===== src/rtl/serial_adder_subtractor.sv =====
// serial_adder_subtractor: digit-serial signed add/subtract, LSB digit first, with optional saturation.
module serial_adder_subtractor #(
  parameter int WIDTH = 8,
  parameter int DIGIT = 2
) (
  input  logic             clk,
  input  logic             reset,
  input  logic             start,
  input  logic [WIDTH-1:0] a,
  input  logic [WIDTH-1:0] b,
  input  logic [1:0]       mode,
  output logic             busy,
  output logic             done,
  output logic [WIDTH-1:0] s,
  output logic             overflow,
  output logic             carry_out
);
  localparam int STEPS = WIDTH / DIGIT;
  localparam int CW = STEPS > 1 ? $clog2(STEPS) : 1;
  typedef enum logic [1:0] {IDLE, CALC, DONE} state_t;
  state_t state, state_n;
  logic [WIDTH-1:0] op_a, op_b, acc, raw;
  logic sat, sign_a, carry, last, cin_msb, ovf;
  logic [CW-1:0] cnt;
  logic [DIGIT:0] dsum;
  always_ff @(posedge clk or posedge reset)
    if (reset) state <= IDLE;
    else state <= state_n;
  always_comb begin
    state_n = state == IDLE ? (start ? CALC : IDLE) : state == CALC ? (last ? DONE : CALC) : IDLE;
    busy = state == CALC;
    done = state == DONE;
  end
  // On the last step the low operand digit holds the MSB, so sum^a^b at that bit is the carry into it.
  always_comb begin
    dsum = {1'b0, op_a[DIGIT-1:0]} + {1'b0, op_b[DIGIT-1:0]} + {{DIGIT{1'b0}}, carry};
    raw = WIDTH'({dsum[DIGIT-1:0], acc} >> DIGIT);
    last = cnt == CW'(STEPS - 1);
    cin_msb = dsum[DIGIT-1] ^ op_a[DIGIT-1] ^ op_b[DIGIT-1];
    ovf = cin_msb ^ dsum[DIGIT];
  end
  always_ff @(posedge clk or posedge reset)
    if (reset) begin
      op_a <= '0;
      op_b <= '0;
      acc <= '0;
      sat <= 1'b0;
      sign_a <= 1'b0;
      carry <= 1'b0;
      cnt <= '0;
      s <= '0;
      overflow <= 1'b0;
      carry_out <= 1'b0;
    end else if (state == IDLE && start) begin
      op_a <= a;
      op_b <= b ^ {WIDTH{mode[0]}};
      sat <= mode[1];
      sign_a <= a[WIDTH-1];
      carry <= mode[0];
      cnt <= '0;
    end else if (state == CALC) begin
      op_a <= op_a >> DIGIT;
      op_b <= op_b >> DIGIT;
      acc <= raw;
      carry <= dsum[DIGIT];
      cnt <= cnt + CW'(1);
      if (last) begin
        s <= (sat && ovf) ? (sign_a ? {1'b1, {(WIDTH-1){1'b0}}} : {1'b0, {(WIDTH-1){1'b1}}}) : raw;
        overflow <= ovf;
        carry_out <= dsum[DIGIT];
      end
    end
endmodule


===== config.mk =====
export PLATFORM = ihp-sg13g2
export DESIGN_NAME = serial_adder_subtractor
export DESIGN_NICKNAME = d
export VERILOG_FILES = /design/src/rtl/serial_adder_subtractor.sv
export SDC_FILE = /design/constraint.sdc
export NUM_CORES = 1
export LEC_CHECK = 0
export BUFFER_PORTS_ARGS = -buffer_cell sg13g2_buf_4
export CAP_MARGIN = 20
export CORE_MARGIN = 25
export CORE_UTILIZATION = 45
export CTS_BUF_LIST = sg13g2_buf_4 sg13g2_buf_8
export DETAILED_ROUTE_END_ITERATION = 7
export HOLD_SLACK_MARGIN = 0.02
export PLACE_DENSITY = 0.78
export SETUP_SLACK_MARGIN = 0.2
export SYNTH_ARGS = -nofsm -noshare
export SYNTH_HDL_FRONTEND = slang
export SYNTH_SLANG_ARGS = --single-unit
export TNS_END_PERCENT = 5

===== constraint.sdc =====
create_clock -name clk -period 1.18 [get_ports clk]
set_input_delay 0.059 -clock clk [delete_from_list [all_inputs] [get_ports clk]]
set_output_delay 0.059 -clock clk [all_outputs]
set_load 0.05 [all_outputs]

* After elaboration in Yosys (flattened, before gate mapping)
Index checks and enable logic that the tools add are counted.
** Storage, ports and cells
- Bits in registers :: 41
- Bits in latches :: 0
- RAM bits :: 0
- Memory bits (read-only) :: 0
- Bits of input ports :: 21
- Output and inout bits :: 12
- Logic and storage cells :: 42
- Memories :: 0
** Operators by class
- Add/subtract/negate cells :: 3
- Multipliers :: 0
- Divide/modulo/power cells :: 0
- $lt $le $gt $ge :: 0
- Equal/unequal tests :: 3
- Shifts and indexed selects :: 0
- Multiplexer cells :: 14
- Bitwise gates (word level) :: 5
- Reduce and logical (&&, ||, !) cells :: 6
** Operators by type and width (count)
- $mux W8 :: 6
- $mux W2 :: 5
- $xor A8 B8 Y8 :: 1
- $eq A2 B2 Y1 const B :: 2
- $add A2 B2 Y3 :: 1
- $add A3 B1 Y3 :: 1
- $mux W1 :: 3
- $reduce_and A3 Y1 :: 1
- $xor A1 B1 Y1 :: 3
- $add A2 B1 Y2 const B :: 1
- $eq A2 B1 Y1 const B :: 1
- $logic_and A1 B1 Y1 :: 2
- $logic_not A2 Y1 :: 1
- $reduce_and A2 Y1 :: 1
- $reduce_bool A2 Y1 :: 1
- $not A1 Y1 :: 1

* Logic depth before layout (Yosys ltp)
Gate-level depths: netlist (run 1).
- Depth after elaboration :: 7
- Gate-level depth with buffers :: 7
- Gate-level depth less buffers :: 5

* Worst setup path before layout (run 1)
OpenSTA, ideal clock, no wires.
- Path type :: reg-to-reg
- Start point :: register state[0]
- End point :: register acc[6]
- Setup time :: 0.122 ns
- Data arrival time :: 0.840 ns
- Slack :: 0.218 ns
- Stages on the path, launching flop included :: 7
- Path buffers :: 3
- Period minus slack after synthesis :: 0.962 ns
- Path through :: dfrbpq_1 -> nand2b_1 -> buf_4 -> inv_2 -> buf_4 -> buf_4 -> mux2_1
** RTL lines
- start, declared :: line 21 : state_t state, state_n;
- start signal, assigned :: line 28 : else state <= state_n;
- $eq A2 B1 Y1
- named net busy :: line 12 : output logic busy,
- $reduce_and A2 Y1 (no line)
- end signal, assigned :: line 64 : acc <= raw;
- end, declared :: line 22 : logic [WIDTH-1:0] op_a, op_b, acc, raw;
The timed path passes the listed nets, and every way through them passes these cells.
A chain may end at the register's enable or synchronous reset.

* Worst setup path in the final report (run 1)
- Start point :: register state[1]
- End point :: register s[5]
** On the way
- Longest elaborated chain between the ends :: 4
** RTL lines
- $logic_not A2 Y1 :: line 54 : end else if (state == IDLE && start) begin
- $logic_and A1 B1 Y1 :: line 54
- $not A1 Y1 (no line)
- $reduce_and A3 Y1 (no line) *
- end signal, assigned :: line 68 : s <= (sat && ovf) ? (sign_a ? {1'b1, {(WIDTH-1){1'b0}}} : {1'b0, {(WIDTH-1){1'b1}}}) : raw;
- end, declared :: line 14 : output logic [WIDTH-1:0] s,
Every way passes the cells marked *; elsewhere a longest branch is shown, timed or not.

==> results by group, run 1 <==
Status
  • Status: complete, no violations

Floorplanning
  • Top-level port count: 33
  • # Taps: 0
  • DIE AREA: 0.0190 mm²
  • FP Rows: 22
  • Initial Util: 0.479
  • CORE AREA: 0.00726 mm²
  • Die Span X: 138 µm
  • Die H: 138 µm

Worst setup path
  • Max incr delay on CP: 0.22 ns
  • CP endpoint kind: flop
  • Worst path arrival time: 1.12 ns
  • Worst path cell trace: nand2b_2 > buf_2 > or2_1 > or3_2 > o21ai_1
  • CP Max Fanout: 6
  • Worst EP required: 1.27 ns
  • Buf/Inv on CP: 1
  • Worst setup SP type: flop
  • R2R Setup Slk: 0.15 ns
  • Crit path max-delay family: simple AND/OR/NAND/NOR gates
  • WS Path Type: flop to flop
  • Worst path slowest cell: or3_2

Timing
  • Hold WS: 0.0298 ns
  • Final setup vio count: 0
  • Slew Viols, Final: 0
  • RSZ-0062 raised after global routing: yes
  • Max-fanout violation count: 0
  • Minimum clock period: 1.03 ns
  • Final Cycle Share: 0.872
  • Clock skew: 0.00478 ns
  • Slew HR: 0.906
  • Max frequency: 972 MHz
  • Worst-margin pin slew: 0.236 ns
  • Fin. Hold Viols: 0
  • Fin Setup TNS: 0 ns

Drt
  • DRT iter0 DRCs: 74
  • Drt first pass iters: 4
  • Drt wl/cell: 24.0 µm
  • Vias: 1502
  • Drt drc: 0
  • Post-Route WL: 6.05 mm
  • Detail Route Antenna Nets: 0
  • Vias/cell: 5.96

Min path
  • Hold Path Class: input pin to flop

Synth
  • Post-synth top area share: 0.549
  • Syn Area/Cell: 18.1 µm²
  • Primary FF master, synth: dfrbpq_1
  • Yosys warning total: 1
  • Net Count, Synth: 213
  • Synth unique cells: 24
  • #FFs+latches synth: 39
  • Largest cells by area after synthesis: dfrbpq_1, mux2_1, nand2_1
  • Count leader, synth: dfrbpq_1
  • Syn Inst Count: 192
  • Synth Cell Area: 0.00348 mm²
  • Most common library cells after synthesis: dfrbpq_1, nand2_1, o21ai_1, mux2_1
  • Top cell type by total area after synthesis: dfrbpq_1
  • Sequential fraction of the synthesis area: 0.549

GRT
  • Global routing's busiest layer: Metal2
  • First-pass GRT wire length: 9.44 mm
  • Grt ovf: 0
  • Vias in the first global route: 1556
  • Initial antenna violation count: 0
  • Pin count of the biggest net entering global routing: 9
  • Metal4 GRT Util: 0.00117
  • Grt Metal2 use: 0.103
  • Global Route Metal3 Usage: 0.0756
  • Tot GR Track Use: 0.0443

Power
  • Final Power: 5.42 mW
  • Net Sw Frac: 0.294
  • Lkg Pwr: 219 nW
  • Peak VDD IR: 9.31 mV
  • Comb pwr share: 0.360
  • Clock network power share: 0.105
  • P_int: 3.82 mW
  • Sw Pwr: 1.59 mW
  • PwrDens: 1270 mW/mm²
  • Sequential share of power: 0.535

Placement
  • DP Area: 0.00397 mm²
  • Placed cell count: 232
  • Port buffer count: 32
  • Detail Placement HPWL: 4.58 mm
  • Final GP Congestion: 0.484

Job
  • Max Cap Viol: 0

Clock network
  • TritonCTS clock tree: done
  • CTS Buf Count: 9
  • H-tree levels: 3
  • Worst skew pair latency: 0.23 ns
  • Worst-path clk slew: 0.04 ns
  • CTS Sinks: 39
  • Clk root buf: buf_4
  • CTS max path bufs: 2

Layout
  • Diode count: 0
  • Final cell count without fillers: 252
  • Final net count: 274
  • Post-route cell area: 0.00426 mm²
  • Area growth syn-to-layout: 22.3%
  • Share of post-route cells with drive strength above 1: 0.214
## repair_timing
action	in CTS	in global routing
resized for setup	1	10
setup buffers	3	2
pin swaps	1	5
setup endpoints to repair	28	18
hold buffers	3	2
endpoints found under the hold margin	3	2
## worst paths after layout
check / cells after the start / endpoint / startpoint
worst max-delay path: 5 / s[5] / state[1]
worst min-delay path: 3 / carry / mode[0]
worst max register to register: 5 / s[5] / state[1]
worst min register to register: 2 / s[0] / s[0]
max in group asynchronous: 3 / cnt[1] / reset
min in group asynchronous: 3 / op_a[7] / reset
## routing by layer
metal	wire length, µm	vias up
Metal5	0	-
Metal4	178	0
Metal3	2870	32
Metal2	3000	659
Metal1	-	811
## registers in the layout, summed over array words and instances (netlist names)
signal / count
sat: 1
s: 8
op_b: 8
overflow: 1
carry_out: 1
op_a: 8
sign_a: 1
carry: 1
state: 2
cnt: 2
acc: 6
## power groups by stage
stage	Combinational, mW	Clock (mW)	Sequential, mW
2_1_floorplan	1.22	0	3.05
3_3_place_gp	1.84	0	2.89
3_5_place_dp	1.86	0	2.91
4_1_cts	1.91	0.581	2.89
5_1_grt	2.16	0.637	2.96
6_report	1.95	0.566	2.90
## cells by family after synthesis
group / count (synthesis) / synth area share
flip-flops: 39 / 0.549
multiplexers: 14 / 0.0730
AO/OA/AOI/OAI: 40 / 0.114
buffers and inverters: 22 / 0.0573
AND/OR/NAND/NOR: 66 / 0.162
XOR/XNOR: 11 / 0.0459
## worst reg2reg max path, stage by stage, from the launching register on
cell      delay [ns]
dfrbpq_2        0.19
nand2b_2        0.13
buf_2           0.10
or2_1           0.14
or3_2           0.22
o21ai_1         0.11
## layout make-up
type / instances / area [µm²]
clock buffers: 9 / 131
clock inverters: 1 / 5.44
fillers: 378 / 3010
inverters: 9 / 54.4
multi-input cells: 131 / 1390
flip-flops and latches: 39 / 1920
repair buffers: 63 / 760
## metrics by stage
| stage | setup slack, ns | utilization |
|---|---|---|
| after floorplan | 0.218 | - |
| after global placement | 0.137 | 0.546 |
| after detailed placement | 0.116 | 0.546 |
| after CTS | 0.129 | 0.576 |
| after global routing | 0.0854 | 0.586 |
| final | 0.151 | 0.586 |
## layout by cell type (no fill, tap or decap), drive strengths merged
cell / count
and4: 4
or2: 2
nor2: 9
nand2: 30
or3: 1
xor2: 2
a22oi: 8
a21o: 5
and2: 3
dlygate4sd3: 5
inv: 10
nand2b: 1
dfrbpq: 39
nor3: 9
a21oi: 8
nand3: 3
nand4: 4
mux2: 14
o21ai: 19
xnor2: 9
buf: 67
(Power assumes the default switching activity.)
==> run 2, diff against run 1 <==
--- a/config.mk
+++ b/config.mk
@@ -13,7 +13,6 @@
 export DETAILED_ROUTE_END_ITERATION = 7
 export HOLD_SLACK_MARGIN = 0.02
 export PLACE_DENSITY = 0.78
-export SETUP_SLACK_MARGIN = 0.2
 export SYNTH_ARGS = -nofsm -noshare
 export SYNTH_HDL_FRONTEND = slang
 export SYNTH_SLANG_ARGS = --single-unit
==> results by group, run 2 (synthesized netlist as in run 1, its figures left out) <==
Clock network
  • Worst-path clk slew: 0.04 ns (about the same)
  • Worst skew pair latency: 0.22 ns (about the same)
  • CTS max path bufs: 2 (unchanged)
  • CTS Buf Count: 9 (unchanged)
  • Postcts setup bufs: 0 (-3)
  • CTS Sinks: 39 (unchanged)
  • Clk root buf: buf_4
  • TritonCTS clock tree: done
  • H-tree levels: 3 (unchanged)

Worst setup path
  • CP most frequent cell: o21ai_1
  • Worst path cell trace: o21ai_1 > and4_1 > nor3_1 > o21ai_1
  • Worst EP required: 1.27 ns (about the same)
  • Worst setup SP type: flop
  • WS Path Type: flop to flop
  • Max incr delay on CP: 0.30 ns (+0.08 ns)
  • CP endpoint kind: flop
  • Worst path slowest cell: and4_1
  • CP Max Fanout: 7 (+1)
  • Worst path arrival time: 1.18 ns (+0.06 ns)

GRT
  • Pin count of the biggest net entering global routing: 9 (unchanged)
  • Tot GR Track Use: 0.0439 (-0.000411)
  • Initial antenna violation count: 0 (unchanged)
  • Vias in the first global route: 1551 (-0.32%)
  • Grt ovf: 0 (unchanged)
  • First-pass GRT wire length: 9.32 mm (-1.2%)

Timing
  • Slew HR: 0.849 (-0.0571)
  • Slew Viols, Final: 0 (unchanged)
  • Final setup vio count: 0 (unchanged)
  • Max frequency: 916 MHz (-5.7%)
  • Final Cycle Share: 0.925 (+0.0531)
  • Worst-margin pin slew: 0.380 ns (+0.143 ns)
  • RSZ-0062 raised after global routing: no
  • Max-fanout violation count: 0 (unchanged)
  • Minimum clock period: 1.09 ns (+0.0627 ns)
  • Hold WS: 0.0306 ns (+0.000792 ns)
  • Clock skew: 0.00382 ns (-0.000958 ns)
  • Fin. Hold Viols: 0 (unchanged)
  • Fin Setup TNS: 0 ns (unchanged)

Power
  • PwrDens: 1270 mW/mm² (-0.17%)
  • Sequential share of power: 0.542 (+0.007)
  • Comb pwr share: 0.352 (-0.008)
  • Sw Pwr: 1.56 mW (-2.3%)
  • Clock network power share: 0.106 (about the same)
  • Net Sw Frac: 0.293 (-0.00161)
  • P_int: 3.76 mW (-1.5%)
  • Peak VDD IR: 9.81 mV (+5.4%)
  • Lkg Pwr: 222 nW (+1.1%)

Floorplanning
  • FP Rows: 22 (unchanged)
  • Die Span X: 138 µm (unchanged)
  • Top-level port count: 33 (unchanged)
  • CORE AREA: 0.00726 mm² (unchanged)
  • Initial Util: 0.479 (unchanged)
  • # Taps: 0 (unchanged)
  • DIE AREA: 0.0190 mm² (unchanged)
  • Die H: 138 µm (unchanged)

Drt
  • WL Metal3: 2.81 mm (-2.1%)
  • DRT iter0 DRCs: 79 (+6.8%)
  • Vias: 1472 (-2.0%)
  • Vias/cell: 5.96 (about the same)
  • Drt drc: 0 (unchanged)
  • Drt wl/cell: 23.9 µm (-0.30%)
  • Wl on Metal2: 2.91 mm (-3.1%)
  • Detail Route Antenna Nets: 0 (unchanged)
  • Post-Route WL: 5.91 mm (-2.3%)
  • Drt first pass iters: 4 (unchanged)
  • Metal4 WL: 190 µm (+6.7%)

Placement
  • Port buffer count: 32 (unchanged)
  • Final GP Congestion: 0.484 (unchanged)
  • Detail Placement HPWL: 4.58 mm (unchanged)

Layout
  • Commonest non-fill, non-tap cell in the layout: buf_4
  • Biggest regs: op_a (8), op_b (8), s (8)
  • Commonest non-fill, non-tap cells in the layout: buf_4, dfrbpq_1, nand2_1, o21ai_1, buf_1
  • Final net count: 269 (-1.8%)
  • Diode count: 0 (unchanged)
  • Area growth syn-to-layout: 20.4%
  • Share of post-route cells with drive strength above 1: 0.186 (-0.0281)

Status
  • Status: complete, no violations

Job
  • Max Cap Viol: 0 (unchanged)

Min path
  • Hold Path Class: input pin to flop
## run 2: final cells by class
type                            instances  area (µm²)
Clock inverter                          1        5.44
Sequential cell                        39        1910
Timing Repair Buffer                   58         717
Multi-Input combinational cell        131        1380
Inverter                                9        50.8
Clock buffer                            9         131
Fill cell                             382        3070
## run 2: final timing paths
check | start | end | slack [ns] | depth (start not counted)
worst max-delay path | op_a[0] | s[2] | 0.09 | 4
worst min-delay path | a[5] | op_a[5] | 0.03 | 3
worst max register to register | op_a[0] | s[2] | 0.09 | 4
worst min register to register | s[0] | s[0] | 0.29 | 2
max in group asynchronous | reset | cnt[1] | 0.74 | 3
min in group asynchronous | reset | op_a[7] | 0.31 | 3
## run 2: power by group through the flow
| stage | clock network, mW | logic, mW | registers [mW] |
|---|---|---|---|
| finish | 0.564 | 1.87 | 2.89 |
| global route | 0.639 | 2.08 | 2.94 |
| CTS | 0.581 | 1.88 | 2.89 |
| detailed placement | 0 | 1.86 | 2.91 |
| global placement | 0 | 1.84 | 2.89 |
| floorplan | 0 | 1.22 | 3.05 |
## run 2: what timing repair did
action	CTS	global route
endpoints found under the hold margin	3	2
gates resized for setup	0	1
setup endpoints to repair	0	3
hold buffers	3	2
## run 2: per-layer routing
| layer | track usage | vias to the layer above | part of all wire |
|---|---|---|---|
| Metal4 | 0.00187 | 0 | 0.032 |
| Metal1 | - | 805 | - |
| Metal2 | 0.102 | 629 | 0.49 |
| Metal5 | 0 | - | 0 |
| Metal3 | 0.0745 | 38 | 0.48 |
## run 2: worst max-delay path: cells and delay by family (launching register included)
family	cells	cell delay, ns
AOI/OAI and AO/OA	2	0.35
and+or+nand+nor	2	0.37
DFF	1	0.23
## run 2: through the flow
stage                     worst slack [ns]  instance area, µm²  power [mW]   util  cells
after global placement               0.137                3970        4.73  0.546    232
final                               0.0887                4190        5.32  0.577    247
after CTS                           0.0249                4150        5.35  0.572    245
after detailed placement             0.116                3970        4.77  0.546    232
after global routing               0.00719                4190        5.66  0.577    247
after floorplan                      0.218                3480        4.27      -    192
==> run 3, diff against run 2 <==
--- a/config.mk
+++ b/config.mk
@@ -7,7 +7,6 @@
 export LEC_CHECK = 0
 export BUFFER_PORTS_ARGS = -buffer_cell sg13g2_buf_4
 export CAP_MARGIN = 20
-export CORE_MARGIN = 25
 export CORE_UTILIZATION = 45
 export CTS_BUF_LIST = sg13g2_buf_4 sg13g2_buf_8
 export DETAILED_ROUTE_END_ITERATION = 7
==> constraint.sdc (replaced) <==
create_clock -name clk -period 1.14 [get_ports clk]
set_input_delay 0.057 -clock clk [delete_from_list [all_inputs] [get_ports clk]]
set_output_delay 0.057 -clock clk [all_outputs]
set_load 0.05 [all_outputs]
==> results by group, run 3 (synthesized netlist as in run 1, its figures left out) <==
Status
  • Status: complete, no violations

Power
  • Lkg Pwr: 216 nW (-2.9%)
  • PwrDens: 1310 mW/mm² (+3.0%)
  • Peak VDD IR: 8.71 mV (-11%)

Worst setup path
  • CP endpoint kind: flop
  • WS Path Type: flop to flop
  • Worst setup SP type: flop
  • CP Max Fanout: 6 (-1)
  • Worst path arrival time: 1.12 ns (-0.06 ns)
  • Worst EP required: 1.23 ns (-0.04 ns)
  • R2R depth: 4 (unchanged)

Min path
  • Hold Path Class: input pin to flop
  • Hold path cells: 3 (unchanged)

Floorplanning
  • Die Span X: 123 µm (-11%)
  • Top-level port count: 33 (unchanged)
  • DIE AREA: 0.0151 mm² (-21%)
  • # Taps: 0 (unchanged)
  • Initial Util: 0.479 (unchanged)
  • CORE AREA: 0.00726 mm² (unchanged)
  • FP Rows: 22 (unchanged)
  • Die H: 123 µm (-11%)

Drt
  • DRT iter0 DRCs: 99 (+25%)
  • Vias: 1451 (-1.4%)
  • Detail Route Antenna Nets: 0 (unchanged)
  • Drt drc: 0 (unchanged)
  • Drt first pass iters: 4 (unchanged)
  • Post-Route WL: 5.65 mm (-4.4%)
  • Drt wl/cell: 22.7 µm (-5.2%)
  • Vias/cell: 5.83 (-2.2%)

Layout
  • Biggest regs: op_a (8), op_b (8), s (8)
  • Commonest non-fill, non-tap cell in the layout: buf_4
  • Commonest non-fill, non-tap cells in the layout: buf_4, dfrbpq_1, nand2_1, o21ai_1, buf_1
  • Share of post-route cells with drive strength above 1: 0.197 (+0.0106)
  • Final net count: 271 (+0.74%)
  • Diode count: 0 (unchanged)
  • Area growth syn-to-layout: 21.3%

Clock network
  • CTS max path bufs: 2 (unchanged)
  • TritonCTS clock tree: done
  • H-tree levels: 3 (unchanged)
  • Worst skew pair latency: 0.22 ns (about the same)
  • CTS Buf Count: 9 (unchanged)
  • Clk root buf: buf_4
  • Worst-path clk slew: 0.04 ns (about the same)
  • CTS Sinks: 39 (unchanged)

Timing
  • Max-fanout violation count: 0 (unchanged)
  • Hold WS: 0.0272 ns (-0.00339 ns)
  • Fin Setup TNS: 0 ns (unchanged)
  • RSZ-0062 raised after global routing: no
  • Final Cycle Share: 0.906 (-0.0191)
  • Slew Viols, Final: 0 (unchanged)
  • Final setup vio count: 0 (unchanged)
  • Slew HR: 0.912 (+0.0632)
  • Fin. Hold Viols: 0 (unchanged)
  • Worst-margin pin slew: 0.221 ns (-0.159 ns)
  • Clock skew: 0.00399 ns (+0.000163 ns)
  • Max frequency: 969 MHz (+5.7%)
  • Minimum clock period: 1.03 ns (-0.0588 ns)

GRT
  • Tot GR Track Use: 0.0540 (+0.0101)
  • Initial antenna violation count: 0 (unchanged)
  • Pin count of the biggest net entering global routing: 9 (unchanged)
  • First-pass GRT wire length: 9.31 mm (-0.16%)
  • Grt ovf: 0 (unchanged)
  • Vias in the first global route: 1509 (-2.7%)

Job
  • Max Cap Viol: 0 (unchanged)

Placement
  • Port buffer count: 32 (unchanged)
  • Final GP Congestion: 0.495 (+2.4%)
  • Detail Placement HPWL: 4.30 mm (-6.1%)
run 3: cell count changes in the layout (fill, tap and decap cells not counted):
cell           previous run  this run
buf_1                    19        16
buf_2                     1         4
buf_4                    41        42
buf_8                     1         0
dlygate4sd3_1             5         7
inv_2                     1         0
inv_4                     0         1
run 3: worst max-delay path: stages (launching register included):
cell	delay [ns]
dfrbpq_1	0.25
nand2_1	0.19
and4_1	0.13
or3_2	0.22
o21ai_1	0.11
run 3: worst paths after layout:
path                       slack [ns]   from  endpoint
min in group asynchronous        0.16  reset   op_a[7]
max                              0.11  carry      s[2]
max reg2reg                      0.11  carry      s[2]
min reg2reg                      0.29   s[3]      s[3]
min                              0.03   a[1]   op_a[1]
max in group asynchronous        0.60  reset      s[7]
run 3: cell type report:
| cell class | count | area [µm²] |
|---|---|---|
| fill | 393 | 3040 |
| clock inverter | 1 | 5.44 |
| multi-input combinational | 131 | 1380 |
| clock buffer | 9 | 131 |
| inverter | 9 | 54.4 |
| sequential | 39 | 1910 |
| timing repair buffer | 60 | 746 |
run 3: report_power, final:
| group | total (mW) | switching (mW) | internal, mW |
|---|---|---|---|
| Combinational | 1.96 | 1.06 | 0.896 |
| Clock | 0.588 | 0.296 | 0.292 |
| Sequential | 2.98 | 0.265 | 2.72 |
run 3: per-layer routing:
metal / global-route usage / routed length [µm]
Metal2: 0.128 / 2910
Metal3: 0.0924 / 2630
Metal4: 0 / 84
Metal5: 0 / 24
run 3: through the flow:
| stage | area, µm² | util | power, mW | worst slack [ns] | instances |
|---|---|---|---|---|---|
| floorplan | 3480 | - | 4.42 | 0.178 | 192 |
| global placement | 3960 | 0.544 | 4.89 | 0.112 | 231 |
| detailed placement | 3960 | 0.544 | 4.93 | 0.0549 | 231 |
| CTS | 4170 | 0.574 | 5.52 | 0.0145 | 246 |
| global route | 4220 | 0.581 | 5.86 | 0.0323 | 249 |
| finish | 4220 | 0.581 | 5.52 | 0.108 | 249 |
run 3: timing repair:
action                                  in CTS  in global routing
setup buffers                                0                  1
resized for setup                            0                  2
endpoints found under the setup margin       0                 18
hold endpoints to repair                     5                  2
hold buffers                                 5                  2
